### src/rtl/cola_pkg.sv
// cola_pkg: shared state encodings and default timing/stock parameters for the cola dispenser
package cola_pkg;
  typedef enum logic [2:0] {
    IDLE = 3'b001,
    DISP = 3'b010,
    GAP  = 3'b100
  } state_t;
  localparam int MOTOR_CYCLES_DEF = 50;
  localparam int GAP_CYCLES_DEF   = 10;
  localparam int STOCK_MAX_DEF    = 8;
  localparam int PEND_DEPTH_DEF   = 4;
endpackage

### src/rtl/cola_timer.sv
// cola_timer: loadable down-counter that parks at zero, shared by the motor and gap phases
module cola_timer
  import cola_pkg::*;
#(
  parameter int W = 4
) (
  input  logic         clk,
  input  logic         rst_n,
  input  logic         i_load,
  input  logic [W-1:0] i_value,
  output logic         o_zero
);
  logic [W-1:0] r_cnt;
  // load takes priority; otherwise count down and hold at zero
  always_ff @(posedge clk or negedge rst_n) begin
    if (!rst_n) r_cnt <= '0;
    else if (i_load) r_cnt <= i_value;
    else if (r_cnt != '0) r_cnt <= r_cnt - 1'b1;
  end
  assign o_zero = (r_cnt == '0);
endmodule

### src/rtl/cola_dispenser.sv
// cola_dispenser: queues cola requests against reserved stock, runs the motor per can, then a cool-down gap
module cola_dispenser
  import cola_pkg::*;
#(
  parameter int  MOTOR_CYCLES = MOTOR_CYCLES_DEF,
  parameter int  GAP_CYCLES   = GAP_CYCLES_DEF,
  parameter int  STOCK_MAX    = STOCK_MAX_DEF,
  parameter int  PEND_DEPTH   = PEND_DEPTH_DEF,
  localparam int STOCK_W      = $clog2(STOCK_MAX + 1),
  localparam int PEND_W       = $clog2(PEND_DEPTH + 1)
) (
  input  logic               clk,
  input  logic               rst_n,
  input  logic               pi_cola,
  input  logic               pi_refill,
  output logic               po_motor,
  output logic               po_served,
  output logic               po_refund,
  output logic               po_busy,
  output logic               po_empty,
  output logic [STOCK_W-1:0] po_stock
);
  localparam int TMAX = (MOTOR_CYCLES > GAP_CYCLES) ? MOTOR_CYCLES : GAP_CYCLES;
  localparam int TW   = (TMAX > 1) ? $clog2(TMAX) : 1;

  state_t              r_state, w_next;
  logic [PEND_W-1:0]   r_pend;
  logic [STOCK_W-1:0]  r_stock;
  logic                r_served, r_refund;
  logic                w_accept, w_start, w_load, w_zero;
  logic [TW-1:0]       w_value;

  // a request is accepted only if queue has room and every queued request still has a can reserved
  assign w_accept = pi_cola && (32'(r_pend) < PEND_DEPTH) && (32'(r_stock) > 32'(r_pend));
  assign w_start  = (r_state == IDLE) && (r_pend != '0);

  cola_timer #(.W(TW)) u_timer (
    .clk     (clk),
    .rst_n   (rst_n),
    .i_load  (w_load),
    .i_value (w_value),
    .o_zero  (w_zero)
  );

  // next-state and timer-load decode; unknown encodings fall back to IDLE
  always_comb begin
    w_next  = r_state;
    w_load  = 1'b0;
    w_value = '0;
    case (r_state)
      IDLE: if (r_pend != '0) begin
        w_next  = DISP;
        w_load  = 1'b1;
        w_value = TW'(MOTOR_CYCLES - 1);
      end
      DISP: if (w_zero) begin
        w_next  = GAP;
        w_load  = 1'b1;
        w_value = TW'(GAP_CYCLES - 1);
      end
      GAP: if (w_zero) w_next = IDLE;
      default: w_next = IDLE;
    endcase
  end

  // state register
  always_ff @(posedge clk or negedge rst_n) begin
    if (!rst_n) r_state <= IDLE;
    else r_state <= w_next;
  end

  // queue count, stock (refill overrides, dispense start still consumes), and one-cycle pulses
  always_ff @(posedge clk or negedge rst_n) begin
    if (!rst_n) begin
      r_pend   <= '0;
      r_stock  <= STOCK_W'(STOCK_MAX);
      r_served <= 1'b0;
      r_refund <= 1'b0;
    end else begin
      r_pend   <= r_pend + PEND_W'(w_accept) - PEND_W'(w_start);
      r_stock  <= (pi_refill ? STOCK_W'(STOCK_MAX) : r_stock) - STOCK_W'(w_start);
      r_served <= (r_state == DISP) && w_zero;
      r_refund <= pi_cola && !w_accept;
    end
  end

  assign po_motor  = (r_state == DISP);
  assign po_served = r_served;
  assign po_refund = r_refund;
  assign po_busy   = (r_state != IDLE) || (r_pend != '0);
  assign po_empty  = (r_stock == '0);
  assign po_stock  = r_stock;
endmodule

### config.mk
export PLATFORM = asap7
export DESIGN_NAME = cola_dispenser
export DESIGN_NICKNAME = d
export VERILOG_FILES = /design/src/rtl/cola_pkg.sv /design/src/rtl/cola_timer.sv /design/src/rtl/cola_dispenser.sv
export SDC_FILE = /design/constraint.sdc
export NUM_CORES = 1
export LEC_CHECK = 0
export ABC_AREA = 0
export ABC_CLOCK_PERIOD_IN_PS = 779
export BUFFER_PORTS_ARGS = -buffer_cell BUFx2_ASAP7_75t_R
export CORE_UTILIZATION = 55
export CORNER = TC
export CTS_CLUSTER_SIZE = 8
export DETAILED_ROUTE_END_ITERATION = 8
export PLACE_DENSITY = 0.85
export SLEW_MARGIN = 5
export SYNTH_ARGS = -nofsm -noshare
export SYNTH_HDL_FRONTEND = slang
export SYNTH_HIERARCHICAL = 1
export SYNTH_MINIMUM_KEEP_SIZE = 0
export SYNTH_SLANG_ARGS = --single-unit
### constraint.sdc
# times in ps, capacitances in fF
create_clock -name clk -period 779 [get_ports clk]
set_clock_uncertainty 20 [all_clocks]
set_input_delay 194.75 -clock clk [delete_from_list [all_inputs] [get_ports clk]]
set_output_delay 194.75 -clock clk [all_outputs]
set_load 5 [all_outputs]
### asap7_excerpts/config.mk
# Some lines of asap7/config.mk
# A value set with ?= is a default, which the design's own settings replace.
export DONT_USE_CELLS          = *x1p*_ASAP7* *xp*_ASAP7*
export DONT_USE_CELLS          += SDF* ICG*
export PLACE_DENSITY ?= 0.60
export MIN_ROUTING_LAYER       ?= M2
export MIN_CLK_ROUTING_LAYER   ?= M4
export MAX_ROUTING_LAYER       ?= M7
### asap7_excerpts/tech.lef
# Some lines of asap7/lef/asap7_tech_1x_201209.lef
LAYER M2
  TYPE ROUTING ;
  DIRECTION HORIZONTAL ;
  WIDTH 0.018 ;
  PITCH 0.045 0.036 ;
END M2
LAYER M3
  TYPE ROUTING ;
  DIRECTION VERTICAL ;
  PITCH 0.036 ;
  WIDTH 0.018 ;
END M3
LAYER M4
  TYPE ROUTING ;
  DIRECTION HORIZONTAL ;
  PITCH 0.048 ;
  WIDTH 0.024 ;
END M4
LAYER M5
  TYPE ROUTING ;
  DIRECTION VERTICAL ;
  PITCH 0.048 ;
  WIDTH 0.024 ;
END M5
LAYER M6
  TYPE ROUTING ;
  DIRECTION HORIZONTAL ;
  PITCH 0.064 ;
  WIDTH 0.032 ;
END M6
LAYER M7
  TYPE ROUTING ;
  DIRECTION VERTICAL ;
  PITCH 0.064 ;
  WIDTH 0.032 ;
  TYPE ROUTING ;
  DIRECTION VERTICAL ;
END M7
# Some lines of asap7/lef/asap7sc7p5t_28_R_1x_220121a.lef
SITE asap7sc7p5t
  CLASS CORE ;
  SIZE 0.054 BY 0.270 ;
END asap7sc7p5t
### asap7_excerpts/setRC.tcl
# Some lines of asap7/setRC.tcl
# Resistance in kohm and capacitance in fF, per um of wire. Final timing uses extracted values instead.
set_layer_rc -layer M2 -resistance 4.62311E-02 -capacitance 1.84542E-01
set_layer_rc -layer M3 -resistance 3.63251E-02 -capacitance 1.53955E-01
set_layer_rc -layer M4 -resistance 2.03083E-02 -capacitance 1.89434E-01
set_layer_rc -layer M5 -resistance 1.93005E-02 -capacitance 1.71593E-01
set_layer_rc -layer M6 -resistance 1.18619E-02 -capacitance 1.76146E-01
set_layer_rc -layer M7 -resistance 1.25311E-02 -capacitance 1.47030E-01
set_wire_rc -signal -resistance 3.23151E-02 -capacitance 1.73323E-01
set_wire_rc -clock -resistance 5.13971E-02 -capacitance 1.44549E-01
### asap7_excerpts/cells.lib
/* Parts of the Liberty data used for synthesis and timing (excerpt, values as in the source). It
   holds, for a selection of cell families, the type with the most total area after synthesis of the
   first run. Some cells of the worst setup path after layout of the first run are included. Delay
   tables are given for some arcs of that path, cut to the rows and columns near its slews and
   loads. Further tables are examples, with their first few index points only. All files have the
   units and conditions of the first. Everything else is left out. */
/* asap7/lib/NLDM/asap7sc7p5t_AO_RVT_TT_nldm_211120.lib.gz */
library (asap7sc7p5t_AO_RVT_TT_nldm_211120) {
  delay_model : table_lookup;
  capacitive_load_unit (1,ff);
  leakage_power_unit : "1pW";
  time_unit : "1ps";
  voltage_unit : "1V";
  nom_temperature : 25;
  nom_voltage : 0.7;
  operating_conditions (PVT_0P7V_25C) {
    process : 1;
    temperature : 25;
    voltage : 0.7;
  }
  cell (AO21x1_ASAP7_75t_R) {
    area : 0.08748;
    leakage_power () {
      value : 121.333;
    }
    pin (Y) {
      direction : output;
      function : "(A1 * A2) + (B)";
    }
    pin (A1) {
      direction : input;
      capacitance : 0.556025;
    }
    pin (A2) {
      direction : input;
      capacitance : 0.57002;
    }
    pin (B) {
      direction : input;
      capacitance : 0.570737;
    }
  }
}
/* asap7/lib/NLDM/asap7sc7p5t_INVBUF_RVT_TT_nldm_220122.lib.gz */
library (asap7sc7p5t_INVBUF_RVT_TT_nldm_211120) {
  lu_table_template (delay_template_7x7_x1) {
    variable_1 : input_net_transition;
    variable_2 : total_output_net_capacitance;
  }
  cell (BUFx2_ASAP7_75t_R) {
    area : 0.0729;
    pin (Y) {
      direction : output;
      function : "A";
      timing () {
        related_pin : "A";
        timing_sense : positive_unate;
        timing_type : combinational;
        cell_rise (delay_template_7x7_x1) {
          index_1 ("10, 20");
          index_2 ("2.88, 5.76");
          values ( \
            "22.2233, 28.3809", \
            "25.515, 31.5351" \
          );
        }
      }
    }
    pin (A) {
      direction : input;
      capacitance : 0.534279;
    }
  }
}
/* asap7/lib/NLDM/asap7sc7p5t_SEQ_RVT_TT_nldm_220123.lib */
library (asap7sc7p5t_SEQ_RVT_TT_nldm_220123) {
  lu_table_template (delay_template_7x7) {
    variable_1 : input_net_transition;
    variable_2 : total_output_net_capacitance;
  }
  power_lut_template (passive_power_template_7x1) {
    variable_1 : input_transition_time;
  }
  cell (DFFASRHQNx1_ASAP7_75t_R) {
    area : 0.37908;
    leakage_power () {
      value : 288.555;
    }
    pin (QN) {
      direction : output;
      function : "IQN";
      timing () {
        related_pin : "CLK";
        timing_sense : non_unate;
        timing_type : rising_edge;
        cell_rise (delay_template_7x7) {
          index_1 ("10, 20, 40");
          index_2 ("5.76, 11.52");
          values ( \
            "80.8384, 105.117", \
            "84.197, 108.496", \
            "89.7751, 114.05" \
          );
        }
      }
    }
    pin (CLK) {
      direction : input;
      capacitance : 0.462899;
      internal_power () {
        when : "(!D * !RESETN * !SETN * !QN)";
        rise_power (passive_power_template_7x1) {
          index_1 ("5, 10");
          values ( \
            "0.267014, 0.264108" \
          );
        }
      }
    }
    pin (D) {
      direction : input;
      capacitance : 0.561679;
    }
    pin (RESETN) {
      direction : input;
      capacitance : 0.73979;
    }
    pin (SETN) {
      direction : input;
      capacitance : 1.07945;
    }
    ff (IQN,IQNN) {
      clear : "!SETN";
      clocked_on : "CLK";
      next_state : "!D";
      preset : "!RESETN";
    }
  }
}
/* asap7/lib/NLDM/asap7sc7p5t_SIMPLE_RVT_TT_nldm_211120.lib.gz */
library (asap7sc7p5t_SIMPLE_RVT_TT_nldm_211120) {
  lu_table_template (delay_template_7x7_x1) {
    variable_1 : input_net_transition;
    variable_2 : total_output_net_capacitance;
  }
  cell (AND2x2_ASAP7_75t_R) {
    area : 0.08748;
    leakage_power () {
      value : 149.786;
    }
    pin (Y) {
      direction : output;
      function : "(A * B)";
      timing () {
        related_pin : "B";
        timing_sense : positive_unate;
        timing_type : combinational;
        cell_rise (delay_template_7x7_x1) {
          index_1 ("20, 40");
          index_2 ("1.44, 2.88");
          values ( \
            "24.0901, 27.6689", \
            "29.1856, 32.8519" \
          );
        }
      }
    }
    pin (A) {
      direction : input;
      capacitance : 0.483326;
    }
    pin (B) {
      direction : input;
      capacitance : 0.526322;
    }
  }
  cell (AND3x1_ASAP7_75t_R) {
    area : 0.08748;
    pin (Y) {
      direction : output;
      function : "(A * B * C)";
      timing () {
        related_pin : "B";
        timing_sense : positive_unate;
        timing_type : combinational;
        cell_rise (delay_template_7x7_x1) {
          index_1 ("20, 40, 80, 160");
          index_2 ("1.44, 2.88");
          values ( \
            "30.0796, 36.5231", \
            "34.1009, 40.6426", \
            "39.9638, 46.6283", \
            "48.1499, 54.9234" \
          );
        }
      }
    }
    pin (A) {
      direction : input;
      capacitance : 0.589755;
    }
    pin (B) {
      direction : input;
      capacitance : 0.553015;
    }
    pin (C) {
      direction : input;
      capacitance : 0.55229;
    }
  }
  cell (NOR2x1_ASAP7_75t_R) {
    area : 0.08748;
    leakage_power () {
      value : 82.0628;
    }
    pin (Y) {
      direction : output;
      function : "(!A * !B)";
    }
    pin (A) {
      direction : input;
      capacitance : 1.00136;
    }
    pin (B) {
      direction : input;
      capacitance : 1.01718;
    }
  }
}
* Word level (Yosys, flattened, before mapping)
Cells that the tools add are included.
Storage, ports and cells: flip-flop bits (word level) 18, bits of input ports 4, output and inout bits 9, word-level logic and storage cells 45
Operators by class: add/sub/neg operators 4, order comparisons 2, equal/unequal tests 7, mux-type cells 13, reduce and logical (&&, ||, !) cells 13
Operators by type and width (number):
- $mux 6 | 3
- $pmux 6 s2 | 1
- $mux 3 | 3
- $pmux 3 s3 | 1
- $mux 4 | 2
- $logic_not 6->1 | 1
- $reduce_bool 6->1 | 1
- $sub 6x1->6 const B | 1
- $logic_and 1x1->1 | 5
- $gt 4x3->1 | 1
- $logic_not 4->1 | 1
- $ne 2x1->1 const B | 2
- $sub 4x1->4 | 1
- $add 3x1->3 | 1
- $eq 3x1->1 const B | 1
- $eq 3x2->1 const B | 1
- $eq 3x3->1 const B | 1
- $lt 3x3->1 const B | 1
- $ne 3x1->1 const B | 1
- $reduce_and 3->1 | 1
- $reduce_bool 3->1 | 1
- $sub 3x1->3 | 1
- $mux 1 | 2
- $ne 2x2->1 const B | 1
- 4 further kinds | 4

* Logic depth before layout (Yosys ltp)
Gate-level depths: netlist of the first run.
word-level depth 5, gate-level depth with buffers 8

* Hierarchy
Netlist of the first run, hierarchy kept.
Modules (own cells, without submodules):
- cola_dispenser | times used 1, cells an instance 74, area an instance 10.016 µm², sequential area each 4.549 µm²
- cola_timer | times used 1, cells an instance 33, area an instance 5.190 µm², sequential area each 2.274 µm²

* Least setup slack after synthesis of the first run
Ideal clock, no wire load.
path kind reg2out, start point reg r_stock[0], in the netlist po_stock[0], end point out po_empty, data arrival time 150.5 ps, path slack 413.8 ps, cell stages (with the launch flop) 3, path through DFFASRHQNx1 AND3x1 AND2x2
Between the ends: cells in the longest elaborated chain, start to end 1
Ends and longest elaborated chain:
- from (decl) | RTL line cola_dispenser.sv:28 | logic [STOCK_W-1:0] r_stock;
- from (signal assigned) | RTL line cola_dispenser.sv:76 | r_stock <= STOCK_W'(STOCK_MAX);
- from (signal assigned) | RTL line cola_dispenser.sv:81 | r_stock <= (pi_refill ? STOCK_W'(STOCK_MAX) : r_stock) - STOCK_W'(w_start);
- $logic_not 4->1 | RTL line cola_dispenser.sv:91 | assign po_empty = (r_stock == '0);
- to (decl) | RTL line cola_dispenser.sv:20 | output logic po_empty,
Every way passes these cells.

* Final worst setup path of the first run
Ends and elaborated chain as after synthesis.

* Cells and area after synthesis of the first run, for the excerpt's cell types
Cells by type:
- DFFASRHQNx1 | number 18, area 6.823 µm²
- NOR2x1 | number 9, area 0.787 µm²
- AND2x2 | number 8, area 0.700 µm²
- AO21x1 | number 8, area 0.700 µm²
- AND3x1 | number 3, area 0.262 µm²
- BUFx2 | number 2, area 0.146 µm²
- types not in the excerpt (26) | number 59, area 5.788 µm²
- all cells | number 107, area 15.207 µm²

* Cell delays on the worst setup path of the routed design of the first run
Loads are pin plus wire capacitance. Wire resistance can move a delay away from a plain table lookup.
Launch: path kind reg2out, clock arrival at the launching flip-flop 45.2 ps
Arc by arc:
- DFFASRHQNx1 | timing arc CLK->QN, transitions rise->rise, input wire delay 0.0 ps, input slew 32.1 ps, output load 5.80 fF, cell delay 87.4 ps
- AND3x1 | timing arc B->Y, transitions rise->rise, input wire delay 0.7 ps, input slew 65.1 ps, output load 2.49 fF, cell delay 42.5 ps
- AND2x2 | timing arc B->Y, transitions rise->rise, input wire delay 0.2 ps, input slew 29.2 ps, output load 1.22 fF, cell delay 25.9 ps
- BUFx2 | timing arc A->Y, transitions rise->rise, input wire delay 0.1 ps, input slew 11.6 ps, output load 5.16 fF, cell delay 27.3 ps
End of the path: data arrival time 229.8 ps, data required time 564.2 ps, path slack 334.4 ps

==> summary.txt, run 1 <==
STATUS
------------------------------------------------------------------------------------
Result of the run ..................................................... finished clean

POWER
------------------------------------------------------------------------------------
Part of the total power dissipated in sequential elements .............        32.5%
Net Sw Frac ...........................................................       44.08%
Final Power ...........................................................    0.1874 mW
Share of total power in the clock network .............................         9.0%
Highest ir drop seen on vdd ...........................................     3.675 mV
Power density over the cells .......................................... 10,310 mW/mm²
Relative contribution of combinational cells to total power ...........        58.5%
Reported leakage power ................................................     10.88 nW
Int Pwr ...............................................................    0.1048 mW
Switching power of the nets ...........................................   0.08260 mW

ROUTE
------------------------------------------------------------------------------------
DRC ...................................................................            0
Router iterations before antenna repair ...............................            2
Amount of wire on M3 after detailed routing ...........................       127 µm
Total length of routed M4 wires .......................................        19 µm
Initial drt markers ...................................................           46
Wire length after detailed routing ....................................       239 µm
Remaining antenna violation count .....................................            0
Highest metal layer used by the detailed router .......................           M5
Routed M2 length ......................................................        90 µm
Wire length per cell after detailed routing ...........................     1.358 µm
Vias ..................................................................        1,007
Average vias per placed instance ......................................        5.722

GLOBAL ROUTING
------------------------------------------------------------------------------------
Vias in the first global route ........................................          981
Global-route wire length before repair ................................       408 µm
GRT Resource Usage Total ..............................................       6.001%
Maximum number of pins on one net before global-route repair ..........           19
Total global routing overflow .........................................            0

STA
------------------------------------------------------------------------------------
F_max .................................................................     2249 MHz
Transition time at the pin with the least slew margin .................     100.2 ps
Final critical-path required period ...................................     444.6 ps
Final Hold Violating Endpoints ........................................            0
Accumulated negative setup slack ......................................         0 ps
Fin. max-slew vios ....................................................            0
Normalized max-slew margin ............................................       68.69%
Setup repair after global routing missed its margin ...................        false
Post-route clock period utilization ...................................       57.07%
Final setup viols .....................................................            0

SETUP PATH
------------------------------------------------------------------------------------
Worst stage delay on the critical path ................................        87 ps
Category of the worst setup path launch point .........................         flop
Worst Path Max Fanout .................................................            6
Data arrival at the endpoint of the critical path .....................       230 ps
Critical path cell sequence ........................................... AND3x1, AND2x2, BUFx2
Kind of critical path ................................................. flop to primary output
Required @ worst endpoint .............................................       564 ps
Slowest stage cell, crit path .........................................  DFFASRHQNx1
Element type at the critical path end ................................. primary output

CTS
------------------------------------------------------------------------------------
Number of buffers inserted for hold repair after clock tree synthesis .            0
Master cell of the clock root buffer ..................................        BUFx2
Setup bufs post-CTS ...................................................            0
Clock Pin Slew Worst Setup and Hold Paths .............................        32 ps
Insertion delay to the later sink of the worst-skew pair ..............        45 ps
Number of clock sinks .................................................           18
Number of buffers added by the clock tree synthesis step ..............            3
TritonCTS clock tree ..................................................         done
Maximum root-to-sink buffer count .....................................            2
Post_cts resized ......................................................            0
H-tree depth ..........................................................            1

FLOORPLANNING
------------------------------------------------------------------------------------
Core area .............................................................    26.59 µm²
Placement row count ...................................................           19
Area of the die .......................................................    52.68 µm²
Vertical die dimension ................................................     7.258 µm
Die Span X ............................................................     7.258 µm
Boundary pin count ....................................................           13
Starting density of the core ..........................................       57.18%

SYNTHESIS
------------------------------------------------------------------------------------
Proportion of synthesized chip area in sequential cells ...............       44.87%
Yosys warnings ........................................................           33
Flops & latches, synth ................................................           18
Cell type contributing the most total cell area after synthesis .......  DFFASRHQNx1
Netlist area before placement .........................................    15.21 µm²
Synthesized area divided by synthesized cell count ....................   0.1421 µm²
Top post-synthesis cells by area ...................................... DFFASRHQNx1, NOR2x1, AND2x2
Number of distinct library cells after synthesis ......................           32
Post-synthesis cell count .............................................          107
Top cell type's share of synthesized area .............................       44.87%

PLACED DESIGN
------------------------------------------------------------------------------------
Post-DP HPWL ..........................................................     186.1 µm
Count of port buffers added during placement ..........................           12
Placer's final routability congestion estimate ........................       0.5063

FLOW RUN
------------------------------------------------------------------------------------
Max-cap violations ....................................................            0

HOLD PATH
------------------------------------------------------------------------------------
Tightest Hold Check Type .............................................. flop to flop

CELLS AND AREA
------------------------------------------------------------------------------------
Area grow syn2layout ..................................................       19.56%
# nets final ..........................................................          144
Total inserted antenna cells ..........................................            0
Most frequent cells in the layout ..................................... DFFASRHQNx1, TIEHIx1, INVx1, BUFx2, NOR2x1
Share of final-layout standard cells stronger than drive strength 1 ...       31.16%
Filler Cell Count .....................................................          140

## critical path, delay by kind of cell, from the launching register on
family	cells	cell delay [ps]
buf+inv	1	27
flops	1	87
simple gates	2	68
## synthesized netlist by cell type
cell         number
AND2x2            8
OR3x2             1
AO21x1            8
TIEHIx1           2
OR3x1             3
OA21x2            4
AO221x2           2
NOR2x1            9
NAND2x1           5
FAx1              1
AO21x2            1
AO22x1            1
XNOR2x1           2
AND3x1            3
OR2x2             1
AO32x1            3
AND2x4            1
INVx4             1
AOI21x1           1
AND4x1            1
MAJx2             1
BUFx2             2
XOR2x2            1
TIELOx1           1
DFFASRHQNx1      18
INVx1            15
XNOR2x2           2
NAND3x1           1
INVx2             2
AOI211x1          3
OAI22x1           1
AND4x2            2
## power by group through the flow
stage	Clock (mW)	Combinational [mW]	Sequential [mW]
5_1_grt	0.0176	0.114	0.0619
2_1_floorplan	0	0.0980	0.0594
6_report	0.0169	0.110	0.0609
3_5_place_dp	0	0.109	0.0617
3_3_place_gp	0	0.107	0.0613
4_1_cts	0.0170	0.110	0.0608
## routing by layer
| layer | vias to the layer above | GRT usage (%) |
|---|---|---|
| M6 | 0 | 0 |
| M7 | - | 0 |
| M5 | 0 | 1.412 |
| M3 | 45 | 12.82 |
| M1 | 387 | - |
| M4 | 4 | 2.031 |
| M2 | 571 | 12.97 |
## final timing paths
kind,from,endpoint,slack (ps),cells after the start
hold reg to reg,r_pend[0],r_pend[0],53,1
setup reg to reg,r_pend[1],u_timer/r_cnt[4],406,7
min in group asynchronous,rst_n,r_state[2],133,1
max in group asynchronous,rst_n,po_stock[3],558,1
setup / recovery,po_stock[0],po_empty,334,3
hold / removal,r_pend[0],r_pend[0],53,1
## kinds of logic after synthesis
group                    after synthesis  synth area share, %
AND/OR/NAND/NOR                       35                21.57
XOR/XNOR                               5                5.465
adder cells (fa/ha/maj)                2                2.205
buffers and inverters                 20                6.616
flip-flops                            18                44.87
other                                  3               0.8629
AO/OA/AOI/OAI                         24                18.41
## flip-flops by register name, summed over array words and instances (netlist names)
name and cells:
po_served 1, po_stock 4, r_state 3, po_refund 1, r_pend 3, u_timer/r_cnt 6
## cell type report
type | instances | area [µm²] | share of cell area (%)
multi-input combinational | 66 | 7.246 | 39.86
sequential | 18 | 6.823 | 37.53
tap | 38 | 1.108 | 6.095
timing repair buffer | 12 | 0.8748 | 4.812
tie | 20 | 0.8748 | 4.812
inverter | 18 | 0.8602 | 4.731
clock buffer | 4 | 0.3937 | 2.165
## stage by stage
step	util (%)	std cells	setup slack, ps	cell area [µm²]	hold WS, ps
2_1_floorplan	-	124	413.8	15.95	48.21
3_3_place_gp	66.89	172	393.1	17.79	50.86
3_5_place_dp	66.89	172	391.0	17.79	53.20
4_1_cts	68.37	176	334.3	18.18	51.90
5_1_grt	68.37	176	328.8	18.18	53.76
6_report	68.37	176	334.4	18.18	53.07
No activity file was read; power rests on OpenSTA's default activity.
==> inputs of run 2 (changes only) <==
--- a/config.mk
+++ b/config.mk
@@ -5,10 +5,10 @@
 export SDC_FILE = /design/constraint.sdc
 export NUM_CORES = 1
 export LEC_CHECK = 0
-export ABC_AREA = 0
-export ABC_CLOCK_PERIOD_IN_PS = 779
+export ABC_AREA = 1
+export ABC_CLOCK_PERIOD_IN_PS = 380
 export BUFFER_PORTS_ARGS = -buffer_cell BUFx2_ASAP7_75t_R
-export CORE_UTILIZATION = 55
+export CORE_UTILIZATION = 53
 export CORNER = TC
 export CTS_CLUSTER_SIZE = 8
 export DETAILED_ROUTE_END_ITERATION = 8
==> constraint.sdc (replaced) <==
# times in ps, capacitances in fF
create_clock -name clk -period 380 [get_ports clk]
set_clock_uncertainty 20 [all_clocks]
set_input_delay 95 -clock clk [delete_from_list [all_inputs] [get_ports clk]]
set_output_delay 95 -clock clk [all_outputs]
set_load 5 [all_outputs]
==> summary.txt, run 2 <==
SYNTHESIS
------------------------------------------------------------------------------------
Flops & latches, synth ................................................           18
Yosys warnings ........................................................           33
Number of distinct library cells after synthesis ......................           30
Leading cell type by number of instances after synthesis ..............        INVx1
Combinational family with the most area after synthesis ............... simple AND/OR/NAND/NOR gates
Xor/xnor share of the synthesized area ................................       2.766%
Post-synthesis cell count .............................................          130
Top cell type's share of synthesized area .............................       39.23%
Simple-gate area share of the yosys netlist ...........................       33.19%
Netlist area before placement .........................................    17.39 µm²
Adder-cell share of the synthesized area ..............................       1.928%
Proportion of synthesized chip area in sequential cells ...............       39.23%
Cell type contributing the most total cell area after synthesis .......  DFFASRHQNx1
Synthesized area divided by synthesized cell count ....................   0.1338 µm²
Most used flip-flop cell after synthesis ..............................  DFFASRHQNx1
Top post-synthesis cells by area ...................................... DFFASRHQNx1, NAND2x1, NOR2x1
Most numerous cell types in the synthesized netlist ................... INVx1, DFFASRHQNx1, NAND2x1
Async set-reset flop share out of synthesis ...........................       100.0%
Fraction of the mapped netlist area in compound gates .................       14.75%

STATUS
------------------------------------------------------------------------------------
Result of the run ..................................................... finished clean

PLACED DESIGN
------------------------------------------------------------------------------------
Post-DP HPWL ..........................................................     211.5 µm
Count of port buffers added during placement ..........................           12
Placer's final routability congestion estimate ........................       0.4758
Placement Setup Slack .................................................     36.16 ps

POWER
------------------------------------------------------------------------------------
Part of the total power dissipated in sequential elements .............        29.0%
Reported leakage power ................................................     13.22 nW
Net Sw Frac ...........................................................       47.32%
Highest ir drop seen on vdd ...........................................     9.426 mV
Relative contribution of combinational cells to total power ...........        62.6%
Final Power ...........................................................    0.4198 mW
Share of total power in the clock network .............................         8.4%
Int Pwr ...............................................................    0.2211 mW
Power density over the cells .......................................... 20,300 mW/mm²
Switching power of the nets ...........................................    0.1986 mW

CTS
------------------------------------------------------------------------------------
TritonCTS clock tree ..................................................         done
Number of buffers inserted for hold repair after clock tree synthesis .            0
Number of buffers added by the clock tree synthesis step ..............            3
Setup bufs post-CTS ...................................................            0
Clock Pin Slew Worst Setup and Hold Paths .............................        32 ps
H-tree depth ..........................................................            1
Maximum root-to-sink buffer count .....................................            2
Number of clock sinks .................................................           18
Post_cts resized ......................................................            0
Insertion delay to the later sink of the worst-skew pair ..............        46 ps
Master cell of the clock root buffer ..................................        BUFx2

SETUP PATH
------------------------------------------------------------------------------------
Element type at the critical path end ................................. primary output
Launch point of the worst reg-to-reg path ............................. u_timer/r_cnt[0]
Required @ worst endpoint .............................................       265 ps
R2R cell count ........................................................           10
Category of the worst setup path launch point .........................         flop
Reg2reg setup slack ...................................................        38 ps
Kind of critical path ................................................. flop to primary output
Worst Path Max Fanout .................................................            4
Endpoint of the most critical register-to-register path ............... u_timer/r_cnt[3]
Data arrival at the endpoint of the critical path .....................       242 ps

CELLS AND AREA
------------------------------------------------------------------------------------
Area grow syn2layout ..................................................       18.86%
Most flops, register .................................................. u_timer/r_cnt
# nets final ..........................................................          170
Flip-flop count of the largest register, all copies and words added ...            6
Share of final-layout standard cells stronger than drive strength 1 ...       29.88%
Most frequent cells in the layout ..................................... INVx1, DFFASRHQNx1, TIEHIx1
Total inserted antenna cells ..........................................            0
Post-Route Utilization ................................................       67.52%
Most common cell after layout, fill and taps aside ....................        INVx1

ROUTE
------------------------------------------------------------------------------------
Initial drt markers ...................................................           14
Wire length after detailed routing ....................................       252 µm
Wire length per cell after detailed routing ...........................     1.235 µm
Remaining antenna violation count .....................................            0
Average vias per placed instance ......................................        5.431
Router iterations before antenna repair ...............................            2
Vias ..................................................................        1,108
DRC ...................................................................            0

FLOW RUN
------------------------------------------------------------------------------------
Max-cap violations ....................................................            0

GLOBAL ROUTING
------------------------------------------------------------------------------------
Maximum number of pins on one net before global-route repair ..........           19
GRT Resource Usage Total ..............................................       5.589%
Total global routing overflow .........................................            0
Global-route wire length before repair ................................       428 µm
Vias in the first global route ........................................        1,030

HOLD PATH
------------------------------------------------------------------------------------
Tightest Hold Check Type .............................................. input port to async pin

STA
------------------------------------------------------------------------------------
Accumulated negative setup slack ......................................         0 ps
F_max .................................................................     2802 MHz
Normalized max-slew margin ............................................       74.56%
Crit path setup slack, layout .........................................     23.08 ps
Post-route clock period utilization ...................................       93.93%
Fin. max-slew vios ....................................................            0
Final setup viols .....................................................            0
Final critical-path required period ...................................     356.9 ps
Final Hold Violating Endpoints ........................................            0
Setup repair after global routing missed its margin ...................        false
Transition time at the pin with the least slew margin .................     81.41 ps

FLOORPLANNING
------------------------------------------------------------------------------------
Area of the die .......................................................    59.72 µm²
Core area .............................................................    30.62 µm²
Placement row count ...................................................           20
Starting density of the core ..........................................       56.81%
Vertical die dimension ................................................     7.728 µm
Boundary pin count ....................................................           13
Die Span X ............................................................     7.728 µm

==> run 2: cell types whose count changed after synthesis, moves of 4 or more <==
cell | before | now
OAI21x1 | 0 | 8
NAND2x1 | 5 | 14
INVx1 | 15 | 22
NOR2x2 | 0 | 4
==> run 2: worst max path at each step <==
| stage | from | slack, ps | cells past startpoint | end |
|---|---|---|---|---|
| floorplan | u_timer/r_cnt[0] | 44 | 10 | u_timer/r_cnt[3] |
| global placement | u_timer/r_cnt[0] | 45 | 9 | u_timer/r_cnt[2] |
| detailed placement | u_timer/r_cnt[0] | 36 | 9 | u_timer/r_cnt[2] |
| CTS | r_pend[0] | 22 | 4 | po_busy |
| global route | r_pend[0] | 14 | 4 | po_busy |
| finish | r_pend[0] | 23 | 4 | po_busy |
==> run 2: kinds of logic (layout without fill, tap and decap cells) <==
group,after synthesis,in the layout
other,3,20
buffers and inverters,26,43
adder cells (fa/ha/maj),2,2
AND/OR/NAND/NOR,55,55
flip-flops,18,18
XOR/XNOR,3,3
AO/OA/AOI/OAI,23,23
==> run 2: worst max-delay path: stages, from the launching register on <==
cell and delay [ps]:
DFFASRHQNx1 84, NAND3x1 43, INVx1 17, NAND2x1 18, BUFx2 32
==> run 2: routing by layer <==
metal	global-route usage, %	vias up	wire (µm)
M7	0	-	0
M4	1.331	9	19
M6	0	0	0
M2	11.95	601	93
M1	-	445	-
M5	2.217	0	8
M3	11.77	53	130
==> run 2: through the flow <==
step	cells	instance area [µm²]	hold WS [ps]
final	204	20.67	31.06
after global routing	204	20.67	31.87
after CTS	204	20.67	33.27
after detailed placement	200	20.28	43.35
after global placement	200	20.28	42.99
after floorplan	147	18.14	40.93
==> run 2: layout make-up <==
cell class	count	area (µm²)
Sequential cell	18	6.823
Timing Repair Buffer	15	1.137
Fill cell	163	9.944
Inverter	24	1.123
Clock buffer	4	0.3937
Tap cell	40	1.166
Tie cell	20	0.8748
Multi-Input combinational cell	83	9.156
==> run 2: power by group through the flow <==
stage	clock network [mW]	registers, mW	logic [mW]
2_1_floorplan	0	0.123	0.229
3_3_place_gp	0	0.123	0.258
3_5_place_dp	0	0.124	0.264
4_1_cts	0.0354	0.122	0.265
5_1_grt	0.0372	0.124	0.275
6_report	0.0351	0.122	0.263
==> inputs of run 3 (changes only) <==
--- a/config.mk
+++ b/config.mk
@@ -8,11 +8,13 @@
 export ABC_AREA = 1
 export ABC_CLOCK_PERIOD_IN_PS = 380
 export BUFFER_PORTS_ARGS = -buffer_cell BUFx2_ASAP7_75t_R
-export CORE_UTILIZATION = 53
+export CELL_PAD_IN_SITES_DETAIL_PLACEMENT = 2
+export CELL_PAD_IN_SITES_GLOBAL_PLACEMENT = 2
+export CORE_UTILIZATION = 35
 export CORNER = TC
 export CTS_CLUSTER_SIZE = 8
 export DETAILED_ROUTE_END_ITERATION = 8
-export PLACE_DENSITY = 0.85
+export PLACE_DENSITY = 0.84
 export SLEW_MARGIN = 5
 export SYNTH_ARGS = -nofsm -noshare
 export SYNTH_HDL_FRONTEND = slang
==> summary.txt, run 3 (synthesized netlist as in run 2, its figures left out) <==
POWER
------------------------------------------------------------------------------------
Highest ir drop seen on vdd ...........................................     2.233 mV
Reported leakage power ................................................     12.96 nW
Final Power ...........................................................    0.4103 mW
Power density over the cells .......................................... 19,730 mW/mm²

STA
------------------------------------------------------------------------------------
Final Hold Violating Endpoints ........................................            0
Normalized max-slew margin ............................................       72.63%
Setup repair after global routing missed its margin ...................        false
Fin. max-slew vios ....................................................            0
Post-route clock period utilization ...................................       93.47%
Transition time at the pin with the least slew margin .................     87.59 ps
Crit path setup slack, layout .........................................     24.80 ps
Accumulated negative setup slack ......................................         0 ps
F_max .................................................................     2815 MHz
Final critical-path required period ...................................     355.2 ps
Final setup viols .....................................................            0
Post-Route Hold Slack .................................................     33.00 ps

SETUP PATH
------------------------------------------------------------------------------------
Element type at the critical path end .................................         flop
Worst Path Max Fanout .................................................            7
Kind of critical path ................................................. flop to flop
Required @ worst endpoint .............................................       403 ps
Category of the worst setup path launch point .........................         flop
Data arrival at the endpoint of the critical path .....................       378 ps

ROUTE
------------------------------------------------------------------------------------
Remaining antenna violation count .....................................            0
Router iterations before antenna repair ...............................            2
Initial drt markers ...................................................            6
Wire length after detailed routing ....................................       298 µm
Average vias per placed instance ......................................        5.113
DRC ...................................................................            0
Wire length per cell after detailed routing ...........................     1.399 µm
Vias ..................................................................        1,089

FLOORPLANNING
------------------------------------------------------------------------------------
Area of the die .......................................................    81.88 µm²
Boundary pin count ....................................................           13
Starting density of the core ..........................................       36.71%
Die Span X ............................................................     9.049 µm
Core area .............................................................    47.39 µm²
Placement row count ...................................................           25
Vertical die dimension ................................................     9.049 µm

STATUS
------------------------------------------------------------------------------------
Result of the run ..................................................... finished clean

CELLS AND AREA
------------------------------------------------------------------------------------
Share of final-layout standard cells stronger than drive strength 1 ...       29.45%
Register area .........................................................    6.823 µm²
Filler Cell Count .....................................................          309
Final cell count without fillers ......................................          213
Post-Route Utilization ................................................       43.88%
Flip-flop count of the largest register, all copies and words added ...            6
Area grow syn2layout ..................................................       19.53%
Most common cell after layout, fill and taps aside ....................        INVx1
Area of all placed cells without fillers ..............................    20.79 µm²
Most frequent cells in the layout ..................................... INVx1, DFFASRHQNx1, TIEHIx1
Area taken by multi-input logic gates .................................    9.156 µm²
# nets final ..........................................................          170
Most flops, register .................................................. u_timer/r_cnt
Total inserted antenna cells ..........................................            0

GLOBAL ROUTING
------------------------------------------------------------------------------------
GRT Resource Usage Total ..............................................       5.143%
Global-route wire length before repair ................................       528 µm
Vias in the first global route ........................................        1,164
Total global routing overflow .........................................            0
Maximum number of pins on one net before global-route repair ..........           19

FLOW RUN
------------------------------------------------------------------------------------
Max-cap violations ....................................................            0

CTS
------------------------------------------------------------------------------------
Number of buffers inserted for hold repair after clock tree synthesis .            0
Number of buffers added by the clock tree synthesis step ..............            3
Insertion delay to the later sink of the worst-skew pair ..............        44 ps
Clock Pin Slew Worst Setup and Hold Paths .............................        30 ps
TritonCTS clock tree ..................................................         done
Post_cts resized ......................................................            0
Maximum root-to-sink buffer count .....................................            2
Setup bufs post-CTS ...................................................            0
Number of clock sinks .................................................           18
Master cell of the clock root buffer ..................................        BUFx2
H-tree depth ..........................................................            1

PLACED DESIGN
------------------------------------------------------------------------------------
Placement Setup Slack .................................................     23.48 ps
Post-DP HPWL ..........................................................     251.1 µm
Placed insts ..........................................................          210
Count of port buffers added during placement ..........................           12
Placed Instance Area ..................................................    20.57 µm²
Placer's final routability congestion estimate ........................       0.4872

HOLD PATH
------------------------------------------------------------------------------------
Tightest Hold Check Type .............................................. input port to async pin

run 3: cell types whose count changed in the layout (fill, tap and decap cells not counted):
| cell | delta |
|---|---|
| BUFx8 | -1 |
run 3: final cells by class:
cell class / count / area share (%)
clock buffer: 3 / 1.052
inverter: 24 / 5.400
multi-input combinational: 83 / 44.04
sequential: 18 / 32.82
tap: 50 / 7.013
tie: 20 / 4.208
timing repair buffer: 15 / 5.470
run 3: metal layers:
metal	GRT usage (%)	wire, µm	vias to the layer above
M1	-	-	444
M2	10.37	112	610
M3	11.52	164	25
M4	1.241	12	10
M5	1.677	8	0
M6	0	0	0
M7	0	0	-
run 3: path summary, 6_finish.rpt:
path	slack, ps	cells after the start	startpoint	endpoint
worst min register to register	43	1	u_timer/r_cnt[5]	u_timer/r_cnt[5]
worst max register to register	25	10	u_timer/r_cnt[0]	u_timer/r_cnt[3]
max in group asynchronous	255	1	rst_n	r_state[0]
worst max-delay path	25	10	u_timer/r_cnt[0]	u_timer/r_cnt[3]
worst min-delay path	33	1	rst_n	po_refund
min in group clk	43	1	u_timer/r_cnt[5]	u_timer/r_cnt[5]
run 3: critical path, cell delays in order (launching register included):
cell,delay [ps]
DFFASRHQNx1,76
NAND2x2,33
NOR2x2,25
NAND2x2,20
NOR2x2,23
AO21x1,38
INVx1,36
BUFx3,36
OAI21x1,15
OAI21x1,16
AOI21x1,11
run 3: power breakdown:
part | switching, mW | internal, mW
logic | 0.151 | 0.113
clock network | 0.0167 | 0.00827
registers | 0.0305 | 0.0901
total | 0.198 | 0.212
